--- config.mk ---
export PLATFORM = ihp-sg13g2
export DESIGN_NAME = dep_issue_scheduler_flat
export DESIGN_NICKNAME = d
export VERILOG_FILES = /design/src/rtl/dep_issue_scheduler_pkg.sv /design/src/rtl/dep_issue_scheduler_if.sv /design/src/rtl/dep_pick_lowest.sv /design/src/rtl/dep_issue_scheduler.sv /design/src/flat_wrapper.sv
export SDC_FILE = /design/constraint.sdc
export NUM_CORES = 1
export LEC_CHECK = 0
export BUFFER_PORTS_ARGS = -buffer_cell sg13g2_buf_2
export CAP_MARGIN = 20
export CORE_AREA = 20 20 234 237
export CTS_BUF_LIST = sg13g2_buf_4
export DETAILED_ROUTE_END_ITERATION = 12
export DIE_AREA = 0 0 254 257
export HOLD_SLACK_MARGIN = 0.03
export PLACE_DENSITY = 0.94
export SKIP_CTS_REPAIR_TIMING = 1
export SYNTH_ARGS = -nofsm -noshare
export SYNTH_HDL_FRONTEND = slang
export SYNTH_SLANG_ARGS = --single-unit
--- constraint.sdc ---
create_clock -name clk -period 8.35 [get_ports clk]
set_clock_uncertainty 0.15 [all_clocks]
set_input_delay 1.67 -clock clk [delete_from_list [all_inputs] [get_ports clk]]
set_output_delay 1.67 -clock clk [all_outputs]
set_load 0.03 [all_outputs]
--- src/rtl/dep_issue_scheduler_pkg.sv ---
// Shared types for the dependency-driven issue scheduler.
// Holds the per-slot state encoding and the slot-index width helper.
package dep_issue_scheduler_pkg;

  typedef enum logic [1:0] {
    SLOT_EMPTY   = 2'd0,
    SLOT_WAITING = 2'd1,
    SLOT_ISSUED  = 2'd2
  } slot_state_e;

  localparam int BS_DEFAULT = 16;

  // A single-entry structure would still need a one-bit index.
  function automatic int index_bits(input int n);
    return (n < 2) ? 1 : $clog2(n);
  endfunction

endpackage

--- src/rtl/dep_issue_scheduler_if.sv ---
// Allocation, issue and completion bundle between the dependency table,
// the scheduler and the execution units.
interface dep_issue_scheduler_if #(parameter int bs = 16);
  import dep_issue_scheduler_pkg::*;

  localparam int bs_bits = index_bits(bs);

  logic               alloc_valid;
  logic [bs_bits-1:0] alloc_index;
  logic [bs-1:0]      alloc_dep;
  logic               alloc_ready;
  logic               issue_valid;
  logic [bs_bits-1:0] issue_index;
  logic               issue_ready;
  logic               complete_valid;
  logic [bs_bits-1:0] complete_index;
  logic [bs_bits:0]   occupancy;
  logic               empty;
  logic               err;

  modport master (
    output alloc_valid, alloc_index, alloc_dep, issue_ready,
           complete_valid, complete_index,
    input  alloc_ready, issue_valid, issue_index, occupancy, empty, err
  );

  modport slave (
    input  alloc_valid, alloc_index, alloc_dep, issue_ready,
           complete_valid, complete_index,
    output alloc_ready, issue_valid, issue_index, occupancy, empty, err
  );

endinterface

--- src/rtl/dep_pick_lowest.sv ---
// Lowest-set-bit priority encoder; index is 0 whenever no request is set.
module dep_pick_lowest
  import dep_issue_scheduler_pkg::*;
#(
  parameter int width = 16,
  localparam int idx_bits = index_bits(width)
) (
  input  logic [width-1:0]    req,
  output logic                valid,
  output logic [idx_bits-1:0] index
);

  // Walking downward lets the lowest set bit win the last assignment.
  always_comb begin
    valid = 1'b0;
    index = '0;
    for (int i = width - 1; i >= 0; i--) begin
      if (req[i]) begin
        valid = 1'b1;
        index = idx_bits'(i);
      end
    end
  end

endmodule

--- src/rtl/dep_issue_scheduler.sv ---
// Per-slot dependency tracking with wake-up on completion and in-order
// (lowest slot first) issue through a valid/ready handshake.
module dep_issue_scheduler
  import dep_issue_scheduler_pkg::*;
#(
  parameter int bs = BS_DEFAULT
) (
  input logic                  clk,
  input logic                  rst,
  dep_issue_scheduler_if.slave bus
);

  localparam int bs_bits = index_bits(bs);

  slot_state_e      state_q [bs];
  logic [bs-1:0]    dep_q   [bs];
  logic [bs_bits:0] occ_q;
  logic             err_q;

  logic [bs-1:0]      ready_vec;
  logic               pick_valid;
  logic [bs_bits-1:0] pick_index;
  logic               alloc_free;
  logic               alloc_ok;
  logic               complete_ok;
  logic               issue_fire;
  logic [bs-1:0]      complete_mask;
  logic [bs-1:0]      alloc_dep_masked;

  always_comb begin
    for (int i = 0; i < bs; i++) begin
      ready_vec[i] = (state_q[i] == SLOT_WAITING) && (dep_q[i] == '0);
    end
  end

  dep_pick_lowest #(.width(bs)) u_pick (
    .req   (ready_vec),
    .valid (pick_valid),
    .index (pick_index)
  );

  // Accepted alloc, issue and complete always target slots in three different
  // states, so they can never collide on the same slot.
  assign alloc_free    = (state_q[bus.alloc_index] == SLOT_EMPTY);
  assign alloc_ok      = bus.alloc_valid && alloc_free;
  assign complete_ok   = bus.complete_valid && (state_q[bus.complete_index] == SLOT_ISSUED);
  assign issue_fire    = pick_valid && bus.issue_ready;
  assign complete_mask = bs'(1) << bus.complete_index;

  // A same-cycle completion is folded into the new vector, since the column
  // clear below only sees dependencies that were already registered.
  assign alloc_dep_masked = bus.alloc_dep
                          & ~(bs'(1) << bus.alloc_index)
                          & ~(bus.complete_valid ? complete_mask : '0);

  always_ff @(posedge clk or posedge rst) begin
    if (rst) begin
      for (int i = 0; i < bs; i++) begin
        state_q[i] <= SLOT_EMPTY;
        dep_q[i]   <= '0;
      end
      occ_q <= '0;
      err_q <= 1'b0;
    end else begin
      for (int i = 0; i < bs; i++) begin
        if (alloc_ok && (bus.alloc_index == bs_bits'(i))) begin
          state_q[i] <= SLOT_WAITING;
          dep_q[i]   <= alloc_dep_masked;
        end else if (issue_fire && (pick_index == bs_bits'(i))) begin
          state_q[i] <= SLOT_ISSUED;
        end else if (complete_ok && (bus.complete_index == bs_bits'(i))) begin
          state_q[i] <= SLOT_EMPTY;
          dep_q[i]   <= '0;
        end else if (complete_ok) begin
          dep_q[i] <= dep_q[i] & ~complete_mask;
        end
      end

      case ({alloc_ok, complete_ok})
        2'b10:   occ_q <= occ_q + 1'b1;
        2'b01:   occ_q <= occ_q - 1'b1;
        default: occ_q <= occ_q;
      endcase

      if ((bus.alloc_valid && !alloc_free) || (bus.complete_valid && !complete_ok)) begin
        err_q <= 1'b1;
      end
    end
  end

  assign bus.alloc_ready = alloc_free;
  assign bus.issue_valid = pick_valid;
  assign bus.issue_index = pick_index;
  assign bus.occupancy   = occ_q;
  assign bus.empty       = (occ_q == '0);
  assign bus.err         = err_q;

endmodule

--- src/flat_wrapper.sv ---
// flat-port wrapper written by rule: the top's interface ports become plain ports
module dep_issue_scheduler_flat import dep_issue_scheduler_pkg::*;
#(
  parameter int bs = BS_DEFAULT
)
  (clk, rst, bus_alloc_valid, bus_alloc_index, bus_alloc_dep, bus_issue_ready, bus_complete_valid, bus_complete_index, bus_alloc_ready, bus_issue_valid, bus_issue_index, bus_occupancy, bus_empty, bus_err);
  dep_issue_scheduler_if #(.bs(bs)) bus_i ();
  input logic clk;
  input logic rst;
  input wire logic [$bits(bus_i.alloc_valid)-1:0] bus_alloc_valid;
  input wire logic [$bits(bus_i.alloc_index)-1:0] bus_alloc_index;
  input wire logic [$bits(bus_i.alloc_dep)-1:0] bus_alloc_dep;
  input wire logic [$bits(bus_i.issue_ready)-1:0] bus_issue_ready;
  input wire logic [$bits(bus_i.complete_valid)-1:0] bus_complete_valid;
  input wire logic [$bits(bus_i.complete_index)-1:0] bus_complete_index;
  output wire logic [$bits(bus_i.alloc_ready)-1:0] bus_alloc_ready;
  output wire logic [$bits(bus_i.issue_valid)-1:0] bus_issue_valid;
  output wire logic [$bits(bus_i.issue_index)-1:0] bus_issue_index;
  output wire logic [$bits(bus_i.occupancy)-1:0] bus_occupancy;
  output wire logic [$bits(bus_i.empty)-1:0] bus_empty;
  output wire logic [$bits(bus_i.err)-1:0] bus_err;
  assign bus_i.alloc_valid = bus_alloc_valid;
  assign bus_i.alloc_index = bus_alloc_index;
  assign bus_i.alloc_dep = bus_alloc_dep;
  assign bus_i.issue_ready = bus_issue_ready;
  assign bus_i.complete_valid = bus_complete_valid;
  assign bus_i.complete_index = bus_complete_index;
  assign bus_alloc_ready = bus_i.alloc_ready;
  assign bus_issue_valid = bus_i.issue_valid;
  assign bus_issue_index = bus_i.issue_index;
  assign bus_occupancy = bus_i.occupancy;
  assign bus_empty = bus_i.empty;
  assign bus_err = bus_i.err;
  dep_issue_scheduler #(.bs(bs)) u_core (.clk(clk), .rst(rst), .bus(bus_i));
endmodule
# Word level (Yosys, flattened, before mapping)
# Index checks and enable logic that the tools add are counted.
[totals] romBits=0 out_inout_bits=13 word_cells=437 latchBits=0 reg_bits=294 mem_bits_rw=0 n_memories=0 input_bits=29
[classes] n_shift=2 mux=152 div_mod_pow=0 n_mul=0 bitwise=23 magnitude_cmp=2 n_reduce_logical=142 n_addsub=2 eq_ne=80
[ops] operator="$mux 16" count=65
[ops] operator="$and 16x16->16" count=18
[ops] operator="$logic_not 16->1" count=16
[ops] operator="$mux 2" count=52
[ops] operator="$eq 4x4->1 const B" count=24
[ops] operator="$reduce_bool 3->1" count=32
[ops] operator="$logic_and 1x1->1" count=69
[ops] operator="$mux 4" count=16
[ops] operator="$eq 4x3->1 const B" count=12
[ops] operator="$not 16->16" count=3
[ops] operator="$eq 2x1->1 const B" count=17
[ops] operator="$ne 2x1->1 const B" count=16
[ops] operator="$reduce_and 2->1" count=16
[ops] operator="$shl 1x4->16 const A" count=2
[ops] operator="$eq 4x2->1 const B" count=6
[ops] operator="$bmux 2 s4" count=2
[ops] operator="$mux 1" count=16
[ops] operator="$eq 4x1->1 const B" count=3
[ops] operator="$logic_not 4->1" count=3
[ops] operator="$ge 5x5->1 const B" count=2
[ops] operator="$not 4->5" count=2
[ops] operator="$pmux 5 s2" count=1
[ops] operator="$add 5x1->5 const B" count=1
[ops] operator="$logic_not 5->1" count=1
[ops] operator="6 further kinds" count=8

# Depth between registers and ports, before layout
[depth] word_depth=22 ltp_mapped=14 ltp_nobuf=8

# By module
# A second synthesis with hierarchy kept.
[hier_totals] hier_cells=1831 area_unflattened_um2=28788.9
[by_module_without_submodules] mod="dep_issue_scheduler" cells_each=1796 area_each_um2=28446.0 seq_area_each_um2=14402.7 n_inst=1
[by_module_without_submodules] mod="dep_pick_lowest" cells_each=35 area_each_um2=342.9 seq_area_each_um2=0.0 n_inst=1

# Worst setup path before layout
# Ideal clock, no wire load.
[synth_timing] path_type="input to output" from="input port bus_alloc_index[1]" to="output port bus_alloc_ready" path_slack_ns=4.136 required_time_ns=6.530 path_stages=7 n_path_buf=2 arrival_ns=2.394 path_cell_list="buf_4 > nor3_1 > a21oi_1 > a221oi_1 > nand3b_1 > and2_1 > buf_1"
[synth_between] elab_chain_len=5
[synth_rtl] element="start, declared" line="flat_wrapper.sv:11" source="input wire logic [$bits(bus_i.alloc_index)-1:0] bus_alloc_index;"
[synth_rtl] element="$not 4->5 (not written as such)" line="dep_issue_scheduler.sv:44" source="assign alloc_free = (state_q[bus.alloc_index] == SLOT_EMPTY);"
[synth_rtl] element="$bmux 2 s4" line="dep_issue_scheduler.sv:44"
[synth_rtl] element="$mux 2 (not written as such) (2 in series)" line="dep_issue_scheduler.sv:44"
[synth_rtl] element="$logic_not 2->1" line="dep_issue_scheduler.sv:44"
[synth_rtl] element="end, declared" line="flat_wrapper.sv:16" source="output wire logic [$bits(bus_i.alloc_ready)-1:0] bus_alloc_ready;"
# No other way between the ends. The select of a mux whose other input is x is not followed.

# Worst setup path after layout
[layout_timing] from="input port bus_alloc_index[0]" to="output port bus_alloc_ready"
# Same word-level chain as after synthesis.

==> results.py <==
metrics = {
    "power": {
        "powerDensity_mw_per_mm2": 144.6,
        "p_leak_nw": 1161,
        "vdd_drop_max_mv": 2.082,
    },
    "worst_hold_path": {
        "hold_depth": 1,
        "min_from": "u_core.dep_q[120]",
        "holdPathEnd": "u_core.dep_q[120]",
        "min_path_type": "reg2reg",
    },
    "placed_design": {
        "place_congestion": 0.6008,
        "port_buffers": 41,
        "hpwl_mm": 52.89,
    },
    "sta": {
        "setup_tns_ps": 0,
        "final.min_clock_period_ps": 4754,
        "fmax_mhz": 210.4,
        "rsz0062_at_grt": "false",
        "tightest_slew_ps": 789.0,
        "min_period_over_period_pct": 56.93,
        "hold_viol": 0,
        "slew-limit-headroom_pct": 68.53,
        "fanout_violations": 0,
        "finalSetupViolations": 0,
        "slew_violations": 0,
        "hold_slack_ps": 127.1,
    },
    "finish": {
        "mostFrequentLayoutCells": "dfrbpq_1 (294), a21oi_1 (258), buf_1 (237)",
        "drive_gt1_share_pct": 9.407,
        "antennaDiodeCount": 0,
        "fin_nets": 1841,
        "final_common_cell": "dfrbpq_1",
        "area_growth_syn_to_layout_pct": 4.008,
    },
    "synthesis": {
        "synth.cell_area_mm2": 0.02848,
        "ys.warnings.count": 1,
        "ys_seq_area_share_pct": 50.58,
        "syn_inst": 1663,
        "syn_nets": 1692,
        "syn_area_per_cell_um2": 17.12,
        "synth.distinct_cells": 37,
        "ys_ff_latch": 294,
    },
    "global_route": {
        "grt_pass1_vias": 14050,
        "overflow": 0,
        "grtUsageTotal_pct": 13.55,
        "grt_first_pass_wirelength_mm": 103.4,
        "antenna_found_initial": 0,
        "grt_max_degree": 9,
    },
    "route": {
        "wl_metal2_mm": 29.30,
        "drt_iter0_markers": 1810,
        "ant_nets": 0,
        "routed.top_layer": "Metal5",
        "routed_wl_mm": 69.20,
        "vias": 15310,
        "routed-wl-metal3_mm": 29.48,
        "viasPerCell": 8.326,
        "first_pass_iters": 7,
        "wl_per_cell_um": 37.63,
        "wl_metal4_mm": 9.913,
        "drc_errors": 0,
    },
    "worst_setup_path": {
        "rr_worst_depth": 10,
        "path_max_fanout": 6,
        "crit_arrival_ps": 2930,
        "r2r-start": "u_core.dep_q[18]",
        "critPathKind": "in2out",
        "startpoint_type": "input port",
        "r2r-end": "u_core.dep_q[87]",
        "worstPathRequired_ps": 6530,
        "r2r_slack_ps": 5570,
        "endpoint_kind": "output port",
    },
    "floorplan": {
        "design.die.area_mm2": 0.06528,
        "ioPinCount": 42,
        "initial_core_util_pct": 62.98,
        "tap_cells": 0,
        "num_rows": 56,
        "die_y_um": 257,
        "die-width_um": 254,
        "core_area_mm2": 0.04521,
    },
    "clock_network": {
        "clock_sinks": 294,
        "clk_path_buf_depth": 3,
        "cts_buffers": 57,
        "insertion_delay_ps": 410,
        "cts_max_level": 3,
        "cts_root_buf": "buf_4",
        "clkTransAtPathRegs_ps": 40,
        "tritoncts": "done",
    },
    "outcome": {
        "status": "finished, final reports clean",
    },
    "flow_run": {
        "cap_violations": 0,
    },
}
[flip-flops by register name (all words and copies together), names as in the netlist]
name and count:
u_core.bus.occupancy 5, u_core.dep_q 256, u_core.bus.err 1, u_core.state_q 32
[layout make-up]
type	count	area (um2)
timing repair buffer	278	2092
sequential	294	14400
clock buffer	57	827.4
clock inverter	29	172.4
multi-input combinational	1148	11940
inverter	33	179.6
fill	2045	15600
[Yosys cell counts]
cell / n / area [um2]
xnor2_1: 5 / 72.58
nor4_1: 54 / 587.9
a221oi_1: 142 / 2061
nor3_1: 16 / 145.2
buf_4: 29 / 420.9
nor2_2: 4 / 43.55
nand2_1: 70 / 508.0
buf_1: 88 / 638.7
buf_8: 7 / 165.1
dfrbpq_1: 294 / 14400
a21oi_2: 46 / 667.7
inv_1: 33 / 179.6
o21ai_1: 175 / 1588
buf_16: 4 / 181.4
nand4_1: 20 / 217.7
a22oi_1: 3 / 32.55
a21oi_1: 258 / 2341
nor2b_1: 43 / 390.1
nor3_2: 2 / 32.66
buf_2: 60 / 544.3
nand3_1: 89 / 807.4
and2_1: 39 / 353.8
a21o_1: 26 / 330.2
or2_1: 11 / 99.79
and4_1: 4 / 58.06
nand2_2: 5 / 54.43
nand3b_1: 10 / 127.0
mux2_1: 1 / 18.14
mux4_1: 7 / 266.7
nor2_1: 63 / 457.2
nor2b_2: 1 / 12.70
and3_1: 6 / 76.20
nor4_2: 9 / 196.0
or4_1: 7 / 101.6
or3_1: 1 / 12.70
or2_2: 2 / 21.77
nand2b_1: 29 / 263.1
[worst max path at each step]
stage                                   from  cells after the start  slack, ps              end
after detailed placement  bus_alloc_index[0]                      8       3650  bus_alloc_ready
after floorplan                          rst                      1       1360   u_core.bus.err
after global placement    bus_alloc_index[0]                      8       3720  bus_alloc_ready
final                     bus_alloc_index[0]                      8       3600  bus_alloc_ready
after CTS                 bus_alloc_index[0]                      8       3650  bus_alloc_ready
after global routing      bus_alloc_index[0]                      8       3540  bus_alloc_ready
[logic make-up (layout without fill, tap and decap cells)]
logic type | count (synthesis) | after routing | synth area share, %
AOI/OAI and AO/OA | 650 | 650 | 24.65
and+or+nand+nor | 485 | 485 | 16.04
DFF | 294 | 294 | 50.58
buffers and inverters | 221 | 397 | 7.480
muxes | 8 | 8 | 1.000
xor gates and xnor gates | 5 | 5 | 0.2549
[power breakdown]
part	switching (mW)	total, mW	internal, mW
registers	0.191	2.70	2.51
clock network	0.341	0.605	0.264
logic	0.614	0.978	0.363
total	1.15	4.28	3.14
[stage by stage]
step	worst slack, ps	utilization [%]	instance area (um2)	power [mW]	cells
global route	3541	65.51	29620	4.422	1839
global placement	3718	63.29	28620	3.605	1753
finish	3596	65.51	29620	4.282	1839
detailed placement	3654	63.29	28620	3.666	1753
floorplan	1363	-	28480	3.376	1663
CTS	3649	65.51	29620	4.235	1839
[per-layer routing]
| layer | up-vias | track usage (%) |
|---|---|---|
| Metal5 | - | 0.06306 |
| Metal4 | 74 | 2.533 |
| Metal3 | 1379 | 20.30 |
| Metal2 | 7128 | 33.06 |
| Metal1 | 6731 | - |
[critical path: stages]
cell	delay (ps)
buf_2	110
buf_1	180
nor2b_1	270
a221oi_1	150
o21ai_1	100
nand3b_1	160
and2_1	160
buf_2	130
(Power assumes the default switching activity.)
